This design was run with a modified .lib file in place of the original IHP SG13G2 PDK's. Gate delays, capacitances and power were changed (see the excerpt below), so these are not the results of the original IHP SG13G2. The PDK's .lef, .gds and wire RC files are unchanged.

File: config.mk
export PLATFORM = ihp-sg13g2
export DESIGN_NAME = fir_mac_filter
export DESIGN_NICKNAME = d
export VERILOG_FILES = /design/src/rtl/fir_mac_filter.sv
export SDC_FILE = /design/constraint.sdc
export NUM_CORES = 1
export LEC_CHECK = 0
export BUFFER_PORTS_ARGS = -buffer_cell sg13g2_buf_2
export CAP_MARGIN = 30
export CORE_ASPECT_RATIO = 1.25
export CORE_UTILIZATION = 55
export DETAILED_ROUTE_END_ITERATION = 7
export GPL_TIMING_DRIVEN = 0
export HOLD_SLACK_MARGIN = 0.06
export LIB_FILES = /design/modified/sg13g2_stdcell_typ_1p20V_25C.lib
export PLACE_DENSITY = 0.75
export SLEW_MARGIN = 20
export SYNTH_ARGS = -nofsm -noshare
export SYNTH_HDL_FRONTEND = slang
export SYNTH_SLANG_ARGS = --single-unit
File: constraint.sdc
create_clock -name clk -period 9 [get_ports clk]
set_clock_uncertainty 0.1 [all_clocks]
set_input_delay 2.25 -clock clk [delete_from_list [all_inputs] [get_ports clk]]
set_output_delay 2.25 -clock clk [all_outputs]
set_load 0.02 [all_outputs]
File: src/rtl/fir_mac_filter.sv
// Time-multiplexed FIR filter: y[n] = sum_k c[k]*x[n-k], one tap per clock
// through a single shared multiplier and accumulator.
// Ports:
//   clk, rst_n            clock, synchronous active-low reset
//   in_valid/in_ready     sample handshake (ready only while idle), in_data signed
//   coef_we/addr/data     run-time coefficient write, honoured only while idle
//   out_valid/out_ready   result handshake, out_data held until accepted
//   busy                  high while computing or presenting a result
module fir_mac_filter #(
  parameter int unsigned DATA_W = 8,
  parameter int unsigned COEF_W = 8,
  parameter int unsigned TAPS   = 4,
  parameter int unsigned OUT_W  = 32,
  parameter int unsigned SAT    = 1
) (
  input  logic                      clk,
  input  logic                      rst_n,
  input  logic                      in_valid,
  output logic                      in_ready,
  input  logic signed [DATA_W-1:0]  in_data,
  input  logic                      coef_we,
  input  logic [$clog2(TAPS)-1:0]   coef_addr,
  input  logic signed [COEF_W-1:0]  coef_data,
  output logic                      out_valid,
  input  logic                      out_ready,
  output logic signed [OUT_W-1:0]   out_data,
  output logic                      busy
);

  localparam int unsigned AW    = $clog2(TAPS);
  localparam int unsigned CW    = $clog2(TAPS + 1);
  localparam int unsigned PW    = DATA_W + COEF_W;
  localparam int unsigned ACC_W = PW + AW;

  typedef enum logic [1:0] {
    S_IDLE = 2'd0,
    S_MAC  = 2'd1,
    S_OUT  = 2'd2
  } state_t;

  state_t state_q, state_d;

  logic signed [DATA_W-1:0] x_q [TAPS];
  logic signed [COEF_W-1:0] c_q [TAPS];
  logic signed [ACC_W-1:0]  acc_q;
  logic [CW-1:0]            cnt_q;

  logic accept, coef_wr, acc_en, fin;

  // Next-state and datapath control
  always_comb begin
    state_d = state_q;
    accept  = 1'b0;
    coef_wr = 1'b0;
    acc_en  = 1'b0;
    fin     = 1'b0;
    case (state_q)
      S_IDLE: begin
        coef_wr = coef_we && (32'(coef_addr) < TAPS);
        if (in_valid) begin
          accept  = 1'b1;
          state_d = S_MAC;
        end
      end
      S_MAC: begin
        // Counter runs one past the last tap: that extra cycle registers the sum.
        if (cnt_q == CW'(TAPS)) begin
          fin     = 1'b1;
          state_d = S_OUT;
        end else begin
          acc_en  = 1'b1;
        end
      end
      S_OUT: begin
        if (out_ready) state_d = S_IDLE;
      end
      default: state_d = S_IDLE;
    endcase
  end

  // State register
  always_ff @(posedge clk) begin
    if (!rst_n) state_q <= S_IDLE;
    else        state_q <= state_d;
  end

  // Shared multiplier: tap index clamps to 0 on the finalise cycle
  logic [AW-1:0]          tap_idx;
  logic signed [PW-1:0]   x_ext, c_ext, prod;

  assign tap_idx = (32'(cnt_q) < TAPS) ? cnt_q[AW-1:0] : '0;
  assign x_ext   = PW'(x_q[tap_idx]);
  assign c_ext   = PW'(c_q[tap_idx]);
  assign prod    = x_ext * c_ext;

  // Final result formatting: sign-extend, saturate or wrap
  logic signed [OUT_W-1:0] res_c;
  generate
    if (OUT_W >= ACC_W) begin : g_ext
      assign res_c = OUT_W'(acc_q);
    end else if (SAT != 0) begin : g_sat
      logic ovf;
      // Overflow whenever the bits dropped differ from the kept sign bit.
      assign ovf   = acc_q[ACC_W-1:OUT_W-1] != {(ACC_W-OUT_W+1){acc_q[ACC_W-1]}};
      assign res_c = !ovf            ? acc_q[OUT_W-1:0]             :
                     acc_q[ACC_W-1]  ? {1'b1, {(OUT_W-1){1'b0}}}    :
                                       {1'b0, {(OUT_W-1){1'b1}}};
    end else begin : g_wrap
      assign res_c = acc_q[OUT_W-1:0];
    end
  endgenerate

  // Delay line, coefficients, accumulator and registered outputs
  always_ff @(posedge clk) begin
    if (!rst_n) begin
      for (int unsigned i = 0; i < TAPS; i++) begin
        x_q[AW'(i)] <= '0;
        c_q[AW'(i)] <= '0;
      end
      acc_q     <= '0;
      cnt_q     <= '0;
      out_data  <= '0;
      out_valid <= 1'b0;
      in_ready  <= 1'b1;
      busy      <= 1'b0;
    end else begin
      if (coef_wr) c_q[coef_addr] <= coef_data;
      if (accept) begin
        for (int unsigned i = 1; i < TAPS; i++) x_q[AW'(i)] <= x_q[AW'(i - 1)];
        x_q[0] <= in_data;
        acc_q  <= '0;
        cnt_q  <= '0;
      end else if (acc_en) begin
        acc_q  <= acc_q + ACC_W'(prod);
        cnt_q  <= cnt_q + CW'(1);
      end
      if (fin) out_data <= res_c;
      out_valid <= (state_d == S_OUT);
      in_ready  <= (state_d == S_IDLE);
      busy      <= (state_d != S_IDLE);
    end
  end

endmodule

File: ihp-sg13g2_excerpts/config.mk
# From ihp-sg13g2/config.mk (excerpt)
# The design's config.mk overrides what is set with ?=.
export DONT_USE_CELLS += \
sg13g2_lgcp_1 \
sg13g2_sighold \
sg13g2_slgcp_1 \
sg13g2_dfrbp_2
export CORE_MARGIN ?= 17.5
export PLACE_DENSITY ?= 0.65
export MIN_ROUTING_LAYER    ?= Metal2
export MAX_ROUTING_LAYER    ?= Metal5
File: ihp-sg13g2_excerpts/tech.lef
# From ihp-sg13g2/lef/sg13g2_tech.lef (excerpt)
LAYER Metal1
  TYPE ROUTING ;
  DIRECTION HORIZONTAL ;
  PITCH 0.42 ;
  WIDTH 0.16 ;
END Metal1
LAYER Metal2
  TYPE ROUTING ;
  DIRECTION VERTICAL ;
  PITCH 0.48 ;
  WIDTH 0.20 ;
END Metal2
LAYER Metal3
  TYPE ROUTING ;
  DIRECTION HORIZONTAL ;
  PITCH 0.42 ;
  WIDTH 0.20 ;
END Metal3
LAYER Metal4
  TYPE ROUTING ;
  DIRECTION VERTICAL ;
  PITCH 0.48 ;
  WIDTH 0.20 ;
END Metal4
LAYER Metal5
  TYPE ROUTING ;
  DIRECTION HORIZONTAL ;
  PITCH 0.42 ;
  WIDTH 0.20 ;
END Metal5
# From ihp-sg13g2/lef/sg13g2_stdcell.lef (excerpt)
SITE CoreSite
  CLASS CORE ;
  SIZE 0.48 BY 3.78 ;
END CoreSite
File: ihp-sg13g2_excerpts/setRC.tcl
# From ihp-sg13g2/setRC.tcl (excerpt)
# kohm/um and pF/um, for estimates until the routed wires are extracted.
set_layer_rc -layer Metal2 -resistance 2.53519E-03 -capacitance 1.69121E-04
set_layer_rc -layer Metal3 -resistance 1.54329E-03 -capacitance 1.82832E-04
set_layer_rc -layer Metal4 -resistance 6.31424E-04 -capacitance 1.66454E-04
set_layer_rc -layer Metal5 -resistance 6.84051E-04 -capacitance 8.57431E-05
set_wire_rc -signal -resistance 2.07259E-03 -capacitance 1.73072E-04
set_wire_rc -clock -resistance 2.48603E-03 -capacitance 1.44812E-04
File: ihp-sg13g2_excerpts/modified/cells.lib
/* modified .lib (not the original values) */
/* An excerpt, not the whole library; the values are the modified ones that the flow read. It holds,
   for a selection of cell families, the type with the most total area after synthesis of the first
   run. Some cells of the worst setup path after layout of the first run are included. Delay tables
   are given for some arcs of that path, cut to the rows and columns near its slews and loads. Where
   several tables fit an arc's edges, the slowest sets its delay; tables that set no delay on this
   path are left out. The other tables are samples, cut to their first index points. Everything else
   is left out. */
/* /design/modified/sg13g2_stdcell_typ_1p20V_25C.lib (modified) */
library (sg13g2_stdcell_typ_1p20V_25C) {
  delay_model : table_lookup;
  capacitive_load_unit (1,pf);
  leakage_power_unit : "1pW";
  time_unit : "1ns";
  voltage_unit : "1V";
  nom_voltage : 1.2;
  power_lut_template (POWER_7x7ds1) {
    variable_1 : input_transition_time;
    variable_2 : total_output_net_capacitance;
  }
  lu_table_template (TIMING_DELAY_7x7ds1) {
    variable_1 : input_net_transition;
    variable_2 : total_output_net_capacitance;
  }
  power_lut_template (passive_POWER_7x1ds1) {
    variable_1 : input_transition_time;
  }
  cell (sg13g2_a21oi_1) {
    area : 9.072;
    cell_leakage_power : 56.0937;
    pin (Y) {
      direction : "output";
      function : "!((A1*A2)+B1)";
    }
    pin (A1) {
      direction : "input";
      capacitance : 0.00253169;
    }
    pin (A2) {
      direction : "input";
      capacitance : 0.00256157;
    }
    pin (B1) {
      direction : "input";
      capacitance : 0.00241776;
    }
  }
  cell (sg13g2_a22oi_1) {
    area : 10.8486;
    pin (Y) {
      direction : "output";
      function : "!((A1*A2)+(B1*B2))";
      timing () {
        related_pin : "B2";
        timing_sense : negative_unate;
        timing_type : combinational;
        when : "(A1 * !A2)";
        cell_fall (TIMING_DELAY_7x7ds1) {
          index_1 ("0.0186, 0.0966");
          index_2 ("0.001, 0.0234");
          values ( \
            "0.0287202, 0.106662", \
            "0.0496757, 0.141448" \
          );
        }
      }
    }
    pin (A1) {
      direction : "input";
      capacitance : 0.00260703;
    }
    pin (A2) {
      direction : "input";
      capacitance : 0.00260038;
    }
    pin (B1) {
      direction : "input";
      capacitance : 0.00255181;
    }
    pin (B2) {
      direction : "input";
      capacitance : 0.00253293;
    }
  }
  cell (sg13g2_and2_1) {
    area : 9.072;
    cell_leakage_power : 57.7962;
    pin (X) {
      direction : "output";
      function : "(A*B)";
    }
    pin (A) {
      direction : "input";
      capacitance : 0.00223745;
    }
    pin (B) {
      direction : "input";
      capacitance : 0.00223179;
    }
  }
  cell (sg13g2_and3_1) {
    area : 12.7008;
    pin (X) {
      direction : "output";
      function : "(A*B*C)";
      timing () {
        related_pin : "B";
        timing_sense : positive_unate;
        timing_type : combinational;
        cell_fall (TIMING_DELAY_7x7ds1) {
          index_1 ("0.0966, 0.174, 0.3294");
          index_2 ("0.001, 0.0234");
          values ( \
            "0.127098, 0.199873", \
            "0.157186, 0.232077", \
            "0.200264, 0.279856" \
          );
        }
      }
    }
    pin (A) {
      direction : "input";
      capacitance : 0.00223143;
    }
    pin (B) {
      direction : "input";
      capacitance : 0.00221268;
    }
    pin (C) {
      direction : "input";
      capacitance : 0.00221978;
    }
  }
  cell (sg13g2_buf_1) {
    area : 7.2576;
    cell_leakage_power : 89.3568;
    pin (X) {
      direction : "output";
      function : "A";
      timing () {
        related_pin : "A";
        timing_sense : positive_unate;
        timing_type : combinational;
        cell_rise (TIMING_DELAY_7x7ds1) {
          index_1 ("0.0186, 0.0966");
          index_2 ("0.0234, 0.039, 0.0648, 0.108");
          values ( \
            "0.0980178, 0.135057, 0.196196, 0.298324", \
            "0.126844, 0.163944, 0.224986, 0.32727" \
          );
        }
      }
    }
    pin (A) {
      direction : "input";
      capacitance : 0.00162964;
    }
  }
  cell (sg13g2_dfrbpq_1) {
    area : 48.9888;
    cell_leakage_power : 290.994;
    pin (Q) {
      direction : "output";
      function : "IQ";
      timing () {
        related_pin : "CLK";
        timing_sense : non_unate;
        timing_type : rising_edge;
        cell_rise (TIMING_DELAY_7x7ds1) {
          index_1 ("0.0186, 0.0966, 0.174");
          index_2 ("0.001, 0.0234");
          values ( \
            "0.225089, 0.319041", \
            "0.279192, 0.373971", \
            "0.316155, 0.41076" \
          );
        }
      }
    }
    pin (CLK) {
      direction : "input";
      capacitance : 0.00268659;
      internal_power () {
        rise_power (passive_POWER_7x1ds1) {
          index_1 ("0.0186, 0.0966, 0.174");
          values ( \
            "0.0115991, 0.0111935, 0.0112212" \
          );
        }
      }
    }
    pin (D) {
      direction : "input";
      capacitance : 0.00137703;
    }
    pin (RESET_B) {
      direction : "input";
      capacitance : 0.00493406;
    }
    ff (IQ,IQN) {
      clear : "RESET_B'";
      clocked_on : "CLK";
      next_state : "D";
    }
  }
  cell (sg13g2_inv_1) {
    area : 5.4432;
    cell_leakage_power : 47.8824;
    pin (Y) {
      direction : "output";
      function : "!(A)";
      timing () {
        related_pin : "A";
        timing_sense : negative_unate;
        timing_type : combinational;
        cell_rise (TIMING_DELAY_7x7ds1) {
          index_1 ("0.0186, 0.0966, 0.174");
          index_2 ("0.001, 0.0234");
          values ( \
            "0.0180969, 0.0747093", \
            "0.0350534, 0.112094", \
            "0.0435242, 0.141706" \
          );
        }
      }
    }
    pin (A) {
      direction : "input";
      capacitance : 0.00186384;
    }
  }
  cell (sg13g2_mux2_1) {
    area : 18.144;
    cell_leakage_power : 152.73;
    pin (X) {
      direction : "output";
      function : "(!S*A0)+(S*A1)";
      timing () {
        related_pin : "S";
        timing_sense : negative_unate;
        timing_type : combinational;
        when : "(A0 * !A1)";
        cell_fall (TIMING_DELAY_7x7ds1) {
          index_1 ("0.174, 0.3294");
          index_2 ("0.001, 0.0234");
          values ( \
            "0.216458, 0.290251", \
            "0.250636, 0.324535" \
          );
        }
      }
    }
    pin (A0) {
      direction : "input";
      capacitance : 0.00180736;
    }
    pin (A1) {
      direction : "input";
      capacitance : 0.001875;
    }
    pin (S) {
      direction : "input";
      capacitance : 0.0032827;
    }
  }
  cell (sg13g2_nand2_1) {
    area : 7.2576;
    cell_leakage_power : 56.0595;
    pin (Y) {
      direction : "output";
      function : "!(A*B)";
      timing () {
        related_pin : "A";
        timing_sense : negative_unate;
        timing_type : combinational;
        cell_rise (TIMING_DELAY_7x7ds1) {
          index_1 ("0.0186, 0.0966, 0.174");
          index_2 ("0.001, 0.0234, 0.039");
          values ( \
            "0.0308965, 0.11813, 0.176931", \
            "0.0594396, 0.176138, 0.237036", \
            "0.0736838, 0.222099, 0.29027" \
          );
        }
      }
      internal_power () {
        related_pin : "B";
        rise_power (POWER_7x7ds1) {
          index_1 ("0.0186, 0.0966, 0.174");
          index_2 ("0.001, 0.0234, 0.039");
          values ( \
            "0.00140025, 0.00150616, 0.00148844", \
            "0.00129074, 0.00140844, 0.00141217", \
            "0.00137425, 0.00136417, 0.00139081" \
          );
        }
      }
    }
    pin (A) {
      direction : "input";
      capacitance : 0.00202015;
    }
    pin (B) {
      direction : "input";
      capacitance : 0.00208468;
    }
  }
  cell (sg13g2_nor2_1) {
    area : 7.2576;
    cell_leakage_power : 37.3156;
    pin (Y) {
      direction : "output";
      function : "!(A+B)";
    }
    pin (A) {
      direction : "input";
      capacitance : 0.00304068;
    }
    pin (B) {
      direction : "input";
      capacitance : 0.00291906;
    }
  }
  cell (sg13g2_nor3_2) {
    area : 16.3296;
    pin (Y) {
      direction : "output";
      function : "!(A+B+C)";
      timing () {
        related_pin : "C";
        timing_sense : negative_unate;
        timing_type : combinational;
        cell_fall (TIMING_DELAY_7x7ds1) {
          index_1 ("0.0966, 0.174");
          index_2 ("0.001, 0.0468");
          values ( \
            "0.0585772, 0.163972", \
            "0.0734273, 0.210866" \
          );
        }
      }
    }
    pin (A) {
      direction : "input";
      capacitance : 0.00575969;
    }
    pin (B) {
      direction : "input";
      capacitance : 0.0057518;
    }
    pin (C) {
      direction : "input";
      capacitance : 0.00557185;
    }
  }
  cell (sg13g2_o21ai_1) {
    area : 9.072;
    cell_leakage_power : 79.7832;
    pin (Y) {
      direction : "output";
      function : "!((A1+A2)*B1)";
      timing () {
        related_pin : "A1";
        timing_sense : negative_unate;
        timing_type : combinational;
        cell_fall (TIMING_DELAY_7x7ds1) {
          index_1 ("0.174, 0.3294");
          index_2 ("0.001, 0.0234, 0.039");
          values ( \
            "0.0790997, 0.181542, 0.241167", \
            "0.0980936, 0.224003, 0.290357" \
          );
        }
      }
    }
    pin (A1) {
      direction : "input";
      capacitance : 0.00330412;
    }
    pin (A2) {
      direction : "input";
      capacitance : 0.00327379;
    }
    pin (B1) {
      direction : "input";
      capacitance : 0.00314544;
    }
  }
  cell (sg13g2_or2_1) {
    area : 9.072;
    cell_leakage_power : 94.2139;
    pin (X) {
      direction : "output";
      function : "(A+B)";
    }
    pin (A) {
      direction : "input";
      capacitance : 0.00167875;
    }
    pin (B) {
      direction : "input";
      capacitance : 0.00156204;
    }
  }
  cell (sg13g2_or3_1) {
    area : 12.7008;
    pin (X) {
      direction : "output";
      function : "(A+B+C)";
      timing () {
        related_pin : "A";
        timing_sense : positive_unate;
        timing_type : combinational;
        cell_rise (TIMING_DELAY_7x7ds1) {
          index_1 ("0.174, 0.3294");
          index_2 ("0.001, 0.0234, 0.039");
          values ( \
            "0.139901, 0.212484, 0.258298", \
            "0.182748, 0.258032, 0.30348" \
          );
        }
      }
    }
    pin (A) {
      direction : "input";
      capacitance : 0.00176408;
    }
    pin (B) {
      direction : "input";
      capacitance : 0.00171879;
    }
    pin (C) {
      direction : "input";
      capacitance : 0.00163409;
    }
  }
  cell (sg13g2_tiehi) {
    area : 7.2576;
    cell_leakage_power : 52.8402;
    pin (L_HI) {
      direction : "output";
      function : "1";
    }
  }
  cell (sg13g2_xnor2_1) {
    area : 14.5152;
    cell_leakage_power : 122.703;
    pin (Y) {
      direction : "output";
      function : "!(A^B)";
      timing () {
        related_pin : "B";
        timing_sense : positive_unate;
        timing_type : combinational;
        when : "A";
        cell_rise (TIMING_DELAY_7x7ds1) {
          index_1 ("0.0966, 0.174, 0.3294");
          index_2 ("0.001, 0.0234");
          values ( \
            "0.125414, 0.210828", \
            "0.152099, 0.23863", \
            "0.189791, 0.279444" \
          );
        }
      }
      timing () {
        related_pin : "B";
        timing_sense : non_unate;
        timing_type : combinational;
        cell_rise (TIMING_DELAY_7x7ds1) {
          index_1 ("0.0966, 0.174, 0.3294");
          index_2 ("0.001, 0.0234");
          values ( \
            "0.0942989, 0.270279", \
            "0.116484, 0.313121", \
            "0.14651, 0.388122" \
          );
        }
      }
      internal_power () {
        related_pin : "B";
        rise_power (POWER_7x7ds1) {
          index_1 ("0.0186, 0.0966");
          index_2 ("0.001, 0.0234");
          values ( \
            "0.00668191, 0.00665414", \
            "0.00639867, 0.0065311" \
          );
        }
      }
    }
    pin (A) {
      direction : "input";
      capacitance : 0.00517205;
    }
    pin (B) {
      direction : "input";
      capacitance : 0.00468125;
    }
  }
}
Results with the modified .lib:
After elaboration in Yosys (flattened, before gate mapping)
Memories as Yosys holds them, arrays and structs flattened.
Cells that the tools add are included.
Word-level totals
  bits in registers: 44
  RAM bits: 64
  input port bits: 23
  memories: 2
Cells by class
  bitwise operators: 5
  add/subtract/negate cells: 2
  equality and inequality tests: 4
  reductions and logical operators: 5
  magnitude comparators: 1
  multiplexer cells: 26
  $mul: 1
Memories
  c_q: depth 4, width 8, rd ports 1, clocked after Yosys merged registers in 0, wr ports 4, RTL line 44  | logic signed [COEF_W-1:0] c_q [TAPS];
  x_q: depth 4, width 8, rd ports 4, clocked after Yosys merged registers in 0, wr ports 4, RTL line 43  | logic signed [DATA_W-1:0] x_q [TAPS];
Operators by type and width (count)
  $mux W8: 5
  $add A18 B16 Y18: 1
  $mul A8 B8 Y16: 1
  $mux W1: 15
  $mux W2: 5
  $reduce_or A8 Y1: 1
  $pmux W2 S3: 1
  $eq A2 B2 Y1 const B: 2
  $logic_not A2 Y1: 2
  $or A1 B1 Y1: 4
  $add A3 B1 Y3 const B: 1
  $eq A3 B3 Y1 const B: 1
  $lt A3 B3 Y1 const B: 1
  $eq A2 B1 Y1 const B: 1
  $reduce_bool A2 Y1: 1
  $reduce_or A2 Y1: 1
  $not A1 Y1: 1

Longest topological paths before layout
Gate-level depths: netlist of the first run.
  depth after elaboration: 7
  depth in mapped cells: 28
  gate-level depth less buffers: 20

Worst setup path after synthesis of the first run
No wires, ideal clock.
  path kind: register -> register
  from: reg cnt_q[1]
  to: reg acc_q[16]
  buffers on the path: 3
  setup time: 0.176 ns
  required time: 8.724 ns
  stages on the path, launching flop included: 24
  slack: 5.218 ns
  data arrival time: 3.507 ns
  period minus slack after synthesis: 3.782 ns
  path through: dfrbpq_1 -> buf_16 -> nor2b_2 -> buf_8 -> a21oi_2 -> a221oi_1 -> xnor2_1 -> xnor2_1 -> xor2_1 -> xor2_1 -> xnor2_1 -> xnor2_1 -> mux2_1 -> a221oi_1 -> or3_1 -> buf_2 -> a22oi_1 -> o21ai_1 -> o21ai_1 -> a221oi_1 -> o21ai_1 -> a21oi_1 -> mux2_1 -> a21oi_1
On the way
  cells in the longest elaborated chain, start to end: 5
  elaborated cells on any way between the ends: 9
Ends and longest elaborated chain
  start, declared: RTL line 46  | logic [CW-1:0] cnt_q;
  start signal, assigned: RTL line 135  | cnt_q <= cnt_q + CW'(1);
  $lt A3 B3 Y1: RTL line 91  | assign tap_idx = (32'(cnt_q) < TAPS) ? cnt_q[AW-1:0] : '0;
  $mux W2: RTL line 91
  $mem_v2 Z4 W8, on equally long branches
  $mul A8 B8 Y16: RTL line 94  | assign prod = x_ext * c_ext;
  $add A18 B16 Y18: RTL line 134  | acc_q <= acc_q + ACC_W'(prod);
  end signal, assigned: RTL line 134
  end, declared: RTL line 45  | logic signed [ACC_W-1:0] acc_q;
Several ways; a longest one is shown, not always the timed one.
A chain may end at the register's enable or synchronous reset.

Final worst setup path of the first run
  from: reg cnt_q[1]
  to: reg acc_q[15]
The elaborated chain is that of the path after synthesis.

Cells and area after synthesis of the first run, for the excerpt's cell types
Instances and area
  dfrbpq_1: count 107, area of all instances 5241.8 µm²
  xnor2_1: count 121, area of all instances 1756.3 µm²
  nand2_1: count 189, area of all instances 1371.7 µm²
  o21ai_1: count 139, area of all instances 1261.0 µm²
  buf_1: count 143, area of all instances 1037.8 µm²
  a21oi_1: count 89, area of all instances 807.4 µm²
  a22oi_1: count 74, area of all instances 802.8 µm²
  nor2_1: count 92, area of all instances 667.7 µm²
  mux2_1: count 30, area of all instances 544.3 µm²
  and2_1: count 45, area of all instances 408.2 µm²
  inv_1: count 65, area of all instances 353.8 µm²
  or2_1: count 26, area of all instances 235.9 µm²
  and3_1: count 13, area of all instances 165.1 µm²
  or3_1: count 9, area of all instances 114.3 µm²
  nor3_2: count 4, area of all instances 65.3 µm²
  tiehi: count 1, area of all instances 7.3 µm²
  other types (19): count 265, area of all instances 3149.8 µm²
  all cells: count 1412, area of all instances 17990.6 µm²

Slew, load and delay along the final worst setup path of the first run
With extracted wires. A load is pins plus wire; the timer also models wire resistance, so a delay can differ from the table's value at that load.
Launch
  path kind: register -> register
  launch clock arrival: 0.2171 ns
Arc by arc
  dfrbpq_1: arc CLK->Q, edges rise->rise, wire delay to the input 0.0000 ns, input transition 0.0268 ns, output load 0.0146 pF, arc delay 0.2880 ns
  buf_16: arc A->X, edges rise->rise, wire delay to the input 0.0001 ns, input transition 0.0977 ns, output load 0.0178 pF, arc delay 0.0827 ns
  buf_1: arc A->X, edges rise->rise, wire delay to the input 0.0002 ns, input transition 0.0189 ns, output load 0.0359 pF, arc delay 0.1275 ns
  nor2b_2: arc B_N->Y, edges rise->rise, wire delay to the input 0.0007 ns, input transition 0.1289 ns, output load 0.0124 pF, arc delay 0.2170 ns
  buf_8: arc A->X, edges rise->rise, wire delay to the input 0.0001 ns, input transition 0.0919 ns, output load 0.0137 pF, arc delay 0.0820 ns
  buf_1: arc A->X, edges rise->rise, wire delay to the input 0.0002 ns, input transition 0.0202 ns, output load 0.0440 pF, arc delay 0.1467 ns
  a21oi_2: arc A1->Y, edges rise->fall, wire delay to the input 0.0014 ns, input transition 0.1567 ns, output load 0.0366 pF, arc delay 0.1453 ns
  a221oi_1: arc A2->Y, edges fall->rise, wire delay to the input 0.0011 ns, input transition 0.1176 ns, output load 0.0184 pF, arc delay 0.2582 ns
  xnor2_1: arc B->Y, edges rise->rise, wire delay to the input 0.0004 ns, input transition 0.2379 ns, output load 0.0062 pF, arc delay 0.1879 ns
  xnor2_1: arc B->Y, edges rise->rise, wire delay to the input 0.0001 ns, input transition 0.1396 ns, output load 0.0177 pF, arc delay 0.2463 ns
  xor2_1: arc A->X, edges rise->rise, wire delay to the input 0.0002 ns, input transition 0.2320 ns, output load 0.0215 pF, arc delay 0.3353 ns
  xor2_1: arc B->X, edges rise->rise, wire delay to the input 0.0002 ns, input transition 0.2771 ns, output load 0.0258 pF, arc delay 0.3665 ns
  [... 2 more ...]
  mux2_1: arc S->X, edges rise->fall, wire delay to the input 0.0002 ns, input transition 0.2353 ns, output load 0.0041 pF, arc delay 0.2402 ns
  a221oi_1: arc B1->Y, edges fall->rise, wire delay to the input 0.0000 ns, input transition 0.0519 ns, output load 0.0123 pF, arc delay 0.1731 ns
  or3_1: arc A->X, edges rise->rise, wire delay to the input 0.0001 ns, input transition 0.1767 ns, output load 0.0026 pF, arc delay 0.1458 ns
  buf_2: arc A->X, edges rise->rise, wire delay to the input 0.0000 ns, input transition 0.0293 ns, output load 0.0277 pF, arc delay 0.0868 ns
  a22oi_1: arc B2->Y, edges rise->fall, wire delay to the input 0.0001 ns, input transition 0.0560 ns, output load 0.0049 pF, arc delay 0.0533 ns
  o21ai_1: arc A2->Y, edges fall->rise, wire delay to the input 0.0001 ns, input transition 0.0484 ns, output load 0.0206 pF, arc delay 0.1846 ns
  o21ai_1: arc A1->Y, edges rise->fall, wire delay to the input 0.0006 ns, input transition 0.2032 ns, output load 0.0124 pF, arc delay 0.1369 ns
  a221oi_1: arc B2->Y, edges fall->rise, wire delay to the input 0.0001 ns, input transition 0.0942 ns, output load 0.0225 pF, arc delay 0.2725 ns
  o21ai_1: arc A2->Y, edges rise->fall, wire delay to the input 0.0005 ns, input transition 0.2784 ns, output load 0.0201 pF, arc delay 0.1828 ns
  and3_1: arc B->X, edges fall->fall, wire delay to the input 0.0004 ns, input transition 0.1430 ns, output load 0.0072 pF, arc delay 0.1655 ns
  nor3_2: arc C->Y, edges fall->rise, wire delay to the input 0.0001 ns, input transition 0.0456 ns, output load 0.0080 pF, arc delay 0.1163 ns
  nor3_2: arc C->Y, edges rise->fall, wire delay to the input 0.0001 ns, input transition 0.1217 ns, output load 0.0020 pF, arc delay 0.0659 ns
End of the path
  data arrival time: 5.0175 ns
  required time: 8.9380 ns
  slack: 3.9206 ns

Results with the modified .lib:
==> run summary, run 1 <==
Synthesized flop and latch total -> 107
Worst Reg2Reg Path Length in Cells -> 25
Setup crit end kind -> register
Dpl ws -> 3968 ps
Setup repair after global routing missed its margin -> false
Die span in x -> 196.8 microns
Period utilisation layout -> 56.44%
First-pass GRT wire length -> 64.88 mm
Unique masters post-synth -> 35
Core ar. -> 32,310 sq um
Final min period -> 5079 ps
Critical path class -> register to register
Die ar. -> 46,680 sq um
Clock latency on the worst-skew pair -> 220 ps
Metal3 WL -> 15.14 mm
Post-detail-place hpwl -> 34.20 mm
Worst Slack Setup Final -> 3921 ps
Critical path endpoint -> acc_q[15]
Routed wire per std cell -> 25.07 microns
Critical path origin -> cnt_q[1]
Die height -> 237.2 microns
RR Endpoint -> acc_q[15]
Power Density -> 67.87 nW/um^2
Leak -> 686.6 nW
Final non-filler cell total -> 1,669
Clock tree buffer depth -> 2
CP arrival -> 5020 ps
Final Hold Vio Count -> 0
Initial antenna violation count -> 0
Worst Path Required -> 8940 ps
Internal -> 1.128 mW
Worst Tran Pin Value -> 526.8 ps
GRT Total Usage -> 12.06%
Clk pin slew, worst setup/hold paths -> 30 ps
DP Cell Count -> 1,647
Total Neg Setup Slack -> 0 ps
RePlAce Congestion -> 0.4888
Max Slew Vio Count -> 0
Initial cell density of the core -> 55.69%
Post-Syn Area -> 17,990 sq um
# diodes -> 0
Max Fclk -> 196.9 MHz
Reg2reg start -> cnt_q[1]
Metal2 Wirelength -> 22.56 mm
Dpl cell area -> 19,800 sq um
MaxCap Viol Count -> 0
CP startpoint kind -> register
Post-Synthesis Cells -> 1,412
Sw power -> 0.2710 mW
Critical Path Fanout Max -> 8
Area Growth Syn to Fin -> 14.61%
Nets -> 1,689
TritonCTS clock tree -> done
Max-Slew Margin vs Limit -> 78.99%
Register share of total power -> 50.1%
Rows -> 53
Sw Ratio -> 19.37%
Avg Cell Area, Syn -> 12.74 sq um
Status -> finished, violations left
Post_cts resized -> 0
HP Start -> x_q[3][4]
Final wirelength -> 41.84 mm
Share of cells above drive strength 1 -> 5.932%
Largest net degree at the start of global routing -> 17
Metal4 WL post-DR -> 4.119 mm
CTS Sinks -> 107
Via Count -> 10.60k
DRC -> 0
Design Area, Final -> 20,620 sq um
DRT antenna net count -> 0
Clock Power Share -> 33.8%
H-tree Lvls -> 4
Prevailing post-synth register cell -> dfrbpq_1
Seq/Total Area, Yosys -> 29.14%
WHS -> 275.8 ps
Worst Hold Class -> register to register
Hold buffer count at CTS -> 0
Num ports -> 58
Combinational power share -> 16.0%
Ys Warns -> 1
Post-CTS setup buffer count -> 0
Buffers on Ports -> 56
Final setup vio count -> 0
Total CTS buffers -> 17
Total gr overflow -> 0
Vias in the first global route -> 9,777
Root Buffer -> buf_8
Vias per Instance -> 6.349
Failing checks -> max-fanout violations
Reg2Reg Setup Slack -> 3920 ps
Initial DRC Count -> 891
Max-fanout violation count -> 1
Length of the first detailed-routing pass in iterations -> 5
Fill cell count -> 1,753
Peak supply drop -> 0.006149 V
Tap cells -> 0
-- synth_stat cells (all sizes together), types with 32 or more instances --
cell | instances | area share (%)
xnor2 | 121 | 9.8
nand2b | 37 | 1.9
xor2 | 32 | 2.6
a221oi | 32 | 2.6
a21oi | 90 | 4.6
buf | 157 | 7.2
nand2 | 189 | 7.6
dfrbpq | 107 | 29
nor2 | 92 | 3.7
inv | 65 | 2.0
a22oi | 74 | 4.5
o21ai | 139 | 7.0
and2 | 45 | 2.3
nor3 | 33 | 1.8
a21o | 36 | 2.5
-- through the flow --
step	utilization [%]	power [mW]
global placement	59.64	0.9083
floorplan	-	0.8635
finish	63.83	1.400
global route	63.83	1.449
detailed placement	61.28	0.9260
CTS	63.83	1.402
-- power by group through the flow --
| stage | Clock (mW) | Combinational, mW | Sequential [mW] |
|---|---|---|---|
| after global placement | 0 | 0.202 | 0.706 |
| after global routing | 0.500 | 0.247 | 0.702 |
| after CTS | 0.480 | 0.220 | 0.702 |
| after detailed placement | 0 | 0.219 | 0.707 |
| final | 0.473 | 0.224 | 0.702 |
| after floorplan | 0 | 0.159 | 0.705 |
-- routing by layer --
| layer | track usage [%] | share of wire [%] |
|---|---|---|
| Metal5 | 0 | 0.050 |
| Metal4 | 1.007 | 9.8 |
| Metal3 | 15.33 | 36 |
| Metal2 | 34.39 | 54 |
-- sequential cells by signal (all words and copies together) (netlist names) --
signal	flops
acc_q	18
busy	1
c_q	32
cnt_q	3
in_ready	1
out_data	18
state_q	2
x_q	32
-- layout make-up --
class	instances	area, sq um	share of cell area (%)
multi-input combinational	1082	11100	53.80
sequential	107	5242	25.42
buffer	157	1295	6.282
timing repair buffer	129	1038	5.033
clock buffer	22	821.9	3.986
tie	107	776.6	3.766
inverter	65	353.8	1.716
-- cells by family (layout without fill, tap and decap cells) --
kind of cell	after synthesis	in the layout	synth area share (%)
multiplexers	30	30	3.026
buffers and inverters	222	373	9.168
XOR/XNOR	153	153	12.34
AND/OR/NAND/NOR	528	528	25.12
other	1	107	0.04034
flip-flops	107	107	29.14
AO/OA/AOI/OAI	371	371	21.16
-- worst min path at each step --
stage | end | slack, ps | cells past startpoint
floorplan | c_q[3][0] | 250 | 2
global placement | x_q[3][7] | 260 | 2
detailed placement | x_q[3][4] | 260 | 2
CTS | x_q[3][4] | 270 | 2
global route | x_q[3][4] | 280 | 2
finish | x_q[3][4] | 280 | 2
-- cell usage in the layout, fill, tap and decap left out, types with 45 or more instances in the layout --
master	Yosys	layout
a21oi_1	89	89
dfrbpq_1	107	107
buf_1	143	216
inv_1	65	65
a22oi_1	74	74
and2_1	45	45
nand2_1	189	189
buf_2	4	60
tiehi	1	107
xnor2_1	121	121
nor2_1	92	92
o21ai_1	139	139
-- critical path, cell delays in order (launching register included) --
cell      delay, ps
dfrbpq_1        290
buf_16           80
buf_1           130
nor2b_2         220
buf_8            80
buf_1           150
a21oi_2         150
a221oi_1        260
xnor2_1         190
xnor2_1         250
xor2_1          340
xor2_1          370
xnor2_1         220
xnor2_1         270
mux2_1          240
a221oi_1        170
or3_1           150
buf_2            90
a22oi_1          50
o21ai_1         180
o21ai_1         140
a221oi_1        270
o21ai_1         180
and3_1          170
nor3_2          120
nor3_2           70
Note: power is estimated with default switching activity, not from simulation.
==> run 2: changes to the inputs <==
- ABC_AREA: not set -> 1
- PLACE_DENSITY: 0.75 -> 0.78
- clock period: 9 -> 4.4 ns (I/O delays scaled with it)
Results with the modified .lib:
==> run 2 against run 1 <==
  * The run still ends with max-fanout violations unresolved
  * Critical path depth increased by 16
  * Clock-buffer cell count unchanged
  * Clock power rose by 100%
  * Non-clock buffer count fell by 87
  * Via count decreased by 3.5%
  * Worst hold slack got worse by 10 ps
  * Synthesized cell count rose by 10%
  * Cell count rose by 8.3%
  * Combinational power rose to 2.9 times the previous value
  * Critical endpoint is now acc_q[17]
==> run summary, run 2 <==
Initial antenna violation count -> 0 (unchanged)
Final Hold Vio Count -> 0 (unchanged)
Total CTS buffers -> 17 (unchanged)
Vias per Instance -> 5.653 (-11%)
Worst Slack Setup Final -> 255.0 ps (-3666 ps)
Slowest cell on crit path -> dfrbpq_1
Tap cells -> 0 (unchanged)
Largest net degree at the start of global routing -> 17 (unchanged)
Max Slew Vio Count -> 0 (unchanged)
H-tree Lvls -> 4 (unchanged)
Via Count -> 10.22k (-3.5%)
Slowest cell delay on critical path -> 250 ps (-120 ps)
Dpl ws -> -261.0 ps (-4229 ps)
Clock tree buffer depth -> 2 (unchanged)
GRT Total Usage -> 10.68% (-1.4 points)
Max Fclk -> 241.3 MHz (+23%)
Setup crit end kind -> register
Peak supply drop -> 0.003852 V (-37%)
TritonCTS clock tree -> done
CP startpoint kind -> register
Num ports -> 58 (unchanged)
Final setup vio count -> 0 (unchanged)
Setup repair after global routing missed its margin -> true
# diodes -> 0 (unchanged)
Clock latency on the worst-skew pair -> 220 ps (about the same)
RePlAce Congestion -> 0.4957 (+1.4%)
Total Power -> 3.047 mW (+120%)
Hold path cells -> 2 (unchanged)
Worst Reg2Reg Path Length in Cells -> 41 (+64%)
Routed wire per std cell -> 20.46 microns (-18%)
Status -> finished, violations left
Synth area leader -> dfrbpq_1
Max-fanout violation count -> 1 (unchanged)
First-pass GRT wire length -> 57.85 mm (-11%)
Die ar. -> 45,770 sq um (-2.0%)
Nets -> 1,828 (+8.2%)
DRT antenna net count -> 0 (unchanged)
Largest cells by area after synthesis -> dfrbpq_1, a21oi_1, o21ai_1, inv_1, nand2_1
Ys Warns -> 1 (unchanged)
Power Density -> 150.0 nW/um^2 (+120%)
Length of the first detailed-routing pass in iterations -> 7 (+2)
Max-Slew Margin vs Limit -> 83.98% (+5.0 points)
Post-Syn Area -> 17,570 sq um (-2.3%)
Root Buffer -> buf_8
DRC -> 0 (unchanged)
Prevailing post-synth register cell -> dfrbpq_1
Post-detail-place hpwl -> 30.39 mm (-11%)
CTS Sinks -> 107 (unchanged)
Area Growth Syn to Fin -> 15.64%
Unique masters post-synth -> 31 (-11%)
Avg Cell Area, Syn -> 11.31 sq um (-11%)
Die span in x -> 194.9 microns (-0.96%)
Synth top area share -> 29.83% (+0.69 points)
Total gr overflow -> 0 (unchanged)
Seq/Total Area, Yosys -> 29.83% (+0.69 points)
CP dominant cell by count -> a21oi_2
WHS -> 265.5 ps (-10.36 ps)
Post-Synthesis Cells -> 1,554 (+10%)
Critical Path Fanout Max -> 8 (unchanged)
Worst Path Required -> 4350 ps (-4590 ps)
Most frequent cell after synthesis -> inv_1
Clk pin slew, worst setup/hold paths -> 20 ps (about the same)
CP arrival -> 4090 ps (-930 ps)
Final wirelength -> 37.00 mm (-12%)
Commonest cells post-synth -> inv_1, a21oi_1, nand2_1
Initial cell density of the core -> 56.11% (+0.42 points)
Worst Tran Pin Value -> 401.7 ps (-125.1 ps)
Period utilisation layout -> 94.20% (+38 points)
Hold buffer count at CTS -> 0 (unchanged)
Initial DRC Count -> 678 (-24%)
Final min period -> 4145 ps (-934.5 ps)
Synthesized flop and latch total -> 107 (unchanged)
Failing checks -> max-fanout violations
Share of cells above drive strength 1 -> 12.94% (+7.0 points)
Critical path class -> register to register
Rows -> 52 (-1.9%)
MaxCap Viol Count -> 0 (unchanged)
Worst Hold Class -> register to register
Die height -> 234.9 microns (-1.0%)
Core ar. -> 31,320 sq um (-3.1%)
Vias in the first global route -> 9,343 (-4.4%)
Commonest cells after routing, fill and taps aside -> inv_1, a21oi_1, nand2_1, o21ai_1, nor2_1
Buffers on Ports -> 55 (-1.8%)
Leak -> 651.4 nW (-5.1%)
Most common cell after layout, fill and taps aside -> inv_1
Top Registers -> c_q x32, x_q x32
-- run 2: cell count changes in the layout (fill, tap and decap cells not counted), moves of 34 or more --
cell     change
and2_1      -41
buf_1      -122
a21oi_1    +152
xnor2_1     -62
a22oi_1     -67
o21ai_1     +71
a21o_1      -34
inv_1      +255
-- run 2: stage by stage --
step	utilization, %	instances	area (sq um)	TNS, ps
floorplan	-	1660	18340	0
global placement	60.15	1715	18840	0
detailed placement	61.27	1763	19190	-775.1
CTS	63.96	1786	20030	0
global route	64.88	1808	20320	-46.98
finish	64.88	1808	20320	0
-- run 2: repair_timing --
item | in CTS | in global routing
pin swaps | 1 | 19
hold endpoints to repair | 0 | 0
endpoints found under the setup margin | 6 | 8
setup buffers | 1 | 22
gates resized for setup | 5 | 34
-- run 2: per-layer routing --
layer	track usage, %	vias up	share of wire (%)	wire, microns
Metal1	-	5345	-	-
Metal2	29.80	4475	55	20340
Metal3	14.26	399	37	13820
Metal4	0.6857	2	7.6	2824
Metal5	0	-	0.041	15
-- run 2: worst paths after layout --
check / start / end / slack (ps)
hold / removal: c_q[1][1] / c_q[1][1] / 270
hold reg to reg: c_q[1][1] / c_q[1][1] / 270
setup / recovery: cnt_q[2] / acc_q[17] / 260
setup reg to reg: cnt_q[2] / acc_q[17] / 260
-- run 2: layout make-up --
cell class / count / area, sq um
Inverter: 339 / 1923
Sequential cell: 107 / 5242
Timing Repair Buffer: 126 / 1061
Clock buffer: 22 / 821.9
Multi-Input combinational cell: 1034 / 9506
Tie cell: 107 / 776.6
Fill cell: 1698 / 11000
Buffer: 73 / 992.5
-- run 2: where the power goes --
| group | switching [mW] | internal, mW | total (mW) |
|---|---|---|---|
| combinational | 0.385 | 0.263 | 0.648 |
| clock | 0.265 | 0.697 | 0.963 |
| sequential | 0.00979 | 1.43 | 1.44 |
-- run 2: logic make-up after synthesis --
group / share of synthesized area [%]
AO/OA/AOI/OAI: 25.92
XOR/XNOR: 6.277
buffers and inverters: 16.58
flip-flops: 29.83
other: 0.04130
AND/OR/NAND/NOR: 21.35
-- run 2: critical path: cells and delay by family (launching register included) --
family / cells / cell delay [ps]
buffers and inverters: 17 / 1190
AOI/OAI and AO/OA: 13 / 1210
and+or+nand+nor: 11 / 1220
DFF: 1 / 250
==> run 3: changes to the inputs <==
- CELL_PAD_IN_SITES_DETAIL_PLACEMENT: not set -> 0
- CELL_PAD_IN_SITES_GLOBAL_PLACEMENT: not set -> 2
- CORE_UTILIZATION: 55 -> 34
- PLACE_DENSITY: 0.78 -> 0.79
Results with the modified .lib:
==> run 3 against run 2 <==
  * Critical path depth shrank 4
  * Sequential share of layout area shrank 0.25 points
  * Sequential cell count is the same
  * Wire length grew 14%
  * The flow still finishes with violations (max-fanout violations)
  * Maximum frequency grew 0.89%
  * Critical path type unchanged
  * Worst hold slack is essentially flat
  * Cell area grew 0.96%
  * Clock-buffer cell count is the same
  * Highest routed layer unchanged
  * Largest power group unchanged
  * Critical endpoint unchanged
==> run summary, run 3 (synthesis results as in run 2) <==
Fill cell count -> 3,436 (+100%)
Die height -> 289.2 microns (+23%)
Slowest cell delay on critical path -> 250 ps (about the same)
Util after Layout -> 40.51% (-24 points)
H-tree Lvls -> 4 (unchanged)
Initial DRC Count -> 569 (-16%)
GRT Total Usage -> 8.030% (-2.7 points)
Failing checks -> max-fanout violations
Peak supply drop -> 0.003945 V (+2.4%)
Total Power -> 3.087 mW (+1.3%)
Tap cells -> 0 (unchanged)
CP dominant cell by count -> buf_8
Vias in the first global route -> 9,596 (+2.7%)
DRT antenna net count -> 0 (unchanged)
Total CTS buffers -> 17 (unchanged)
CTS Sinks -> 107 (unchanged)
Final min period -> 4108 ps (-36.75 ps)
Clk pin slew, worst setup/hold paths -> 20 ps (about the same)
Max-fanout violation count -> 1 (unchanged)
Clock latency on the worst-skew pair -> 230 ps (about the same)
Max Fclk -> 243.4 MHz (+0.89%)
Initial cell density of the core -> 34.69% (-21 points)
Rows -> 66 (+27%)
Routed wire per std cell -> 23.11 microns (+13%)
First-pass GRT wire length -> 63.66 mm (+10%)
Footprint of the multi-input gates -> 9540 sq um (+0.36%)
Die span in x -> 238.4 microns (+22%)
Worst Slack Setup Final -> 291.8 ps (+36.75 ps)
Die ar. -> 68,930 sq um (+51%)
Critical Path Fanout Max -> 8 (unchanged)
Num ports -> 58 (unchanged)
Power Density -> 150.5 nW/um^2 (+0.34%)
Length of the first detailed-routing pass in iterations -> 5 (-2)
Status -> finished, violations left
Core ar. -> 50,650 sq um (+62%)
Worst Tran Pin Value -> 408.4 ps (+6.740 ps)
# diodes -> 0 (unchanged)
Via Count -> 9,928 (-2.9%)
Clock tree buffer depth -> 2 (unchanged)
Top Registers -> c_q x32, x_q x32
Nets -> 1,844 (+0.88%)
Worst Hold Class -> register to register
Worst Path Required -> 4350 ps (about the same)
Critical path class -> register to register
DP Cell Count -> 1,762 (-0.057%)
Reg area -> 5242 sq um (unchanged)
Final setup vio count -> 0 (unchanged)
DRC -> 0 (unchanged)
Final Hold Vio Count -> 0 (unchanged)
Share of cells above drive strength 1 -> 13.76% (+0.82 points)
Largest net degree at the start of global routing -> 17 (unchanged)
Dpl ws -> -540.8 ps (-279.9 ps)
Vias per Instance -> 5.443 (-3.7%)
CP arrival -> 4060 ps (-30 ps)
Final wirelength -> 42.15 mm (+14%)
Hold buffer count at CTS -> 0 (unchanged)
Slowest cell on crit path -> dfrbpq_1
Post-detail-place hpwl -> 35.39 mm (+16%)
Most common cell after layout, fill and taps aside -> inv_1
Area Growth Syn to Fin -> 16.76%
Initial antenna violation count -> 0 (unchanged)
Commonest cells after routing, fill and taps aside -> inv_1, a21oi_1, o21ai_1, nand2_1, nor2_1
CP startpoint kind -> register
Buffers on Ports -> 55 (unchanged)
MaxCap Viol Count -> 0 (unchanged)
RePlAce Congestion -> 0.4777 (-3.6%)
Period utilisation layout -> 93.37% (-0.84 points)
TritonCTS clock tree -> done
Root Buffer -> buf_8
Final non-filler cell total -> 1,824 (+0.88%)
Leak -> 1696 nW (+160%)
Total gr overflow -> 0 (unchanged)
Max Slew Vio Count -> 0 (unchanged)
Setup crit end kind -> register
Max-Slew Margin vs Limit -> 83.71% (-0.27 points)
-- run 3: final timing paths --
kind              cells past startpoint  slack, ps       from         to
hold / removal                        2        270  c_q[2][0]  c_q[2][0]
setup / recovery                     37        290   cnt_q[2]  acc_q[17]
hold reg to reg                       2        270  c_q[2][0]  c_q[2][0]
setup reg to reg                     37        290   cnt_q[2]  acc_q[17]
-- run 3: repair_timing --
action | 4_1_cts | 5_1_grt
endpoints found under the setup margin | 8 | 6
pin swaps | 5 | 31
setup buffers | 4 | 36
gates cloned | 0 | 0
resized for setup | 12 | 42
-- run 3: per-layer routing --
metal | vias up | track usage [%] | part of all wire, % | wire (microns)
Metal5 | - | 0 | 0.0071 | 3
Metal4 | 2 | 0.1637 | 3.1 | 1323
Metal3 | 161 | 11.49 | 39 | 16520
Metal2 | 4390 | 21.58 | 58 | 24310
Metal1 | 5375 | - | - | -
-- run 3: worst max-delay path: cells and delay by family (launching register included) --
| kind | cells | cell delay (ps) |
|---|---|---|
| xor gates and xnor gates | 4 | 560 |
| DFF | 1 | 250 |
| and+or+nand+nor | 8 | 850 |
| buffers and inverters | 16 | 1260 |
| AOI/OAI and AO/OA | 9 | 900 |
-- run 3: power breakdown --
group          total, mW  switching (mW)  internal (mW)
clock network      0.963           0.265          0.697
logic              0.688           0.405          0.283
registers           1.44         0.00915           1.43
total               3.09           0.679           2.41
-- run 3: area by class of cell --
cell class	count	share of cell area [%]
Tie cell	107	3.785
Multi-Input combinational cell	1034	46.49
Timing Repair Buffer	142	5.933
Inverter	339	9.364
Clock buffer	22	4.006
Sequential cell	107	25.55
Buffer	73	4.872
-- run 3: per-stage QoR --
| step | TNS, ps | instance area [sq um] | hold WS (ps) |
|---|---|---|---|
| global placement | 0 | 18840 | 257.0 |
| detailed placement | -2461 | 19180 | 259.4 |
| finish | 0 | 20520 | 265.9 |
| global route | -34.26 | 20520 | 262.4 |
| CTS | 0 | 20070 | 247.9 |
| floorplan | 0 | 18340 | 244.4 |
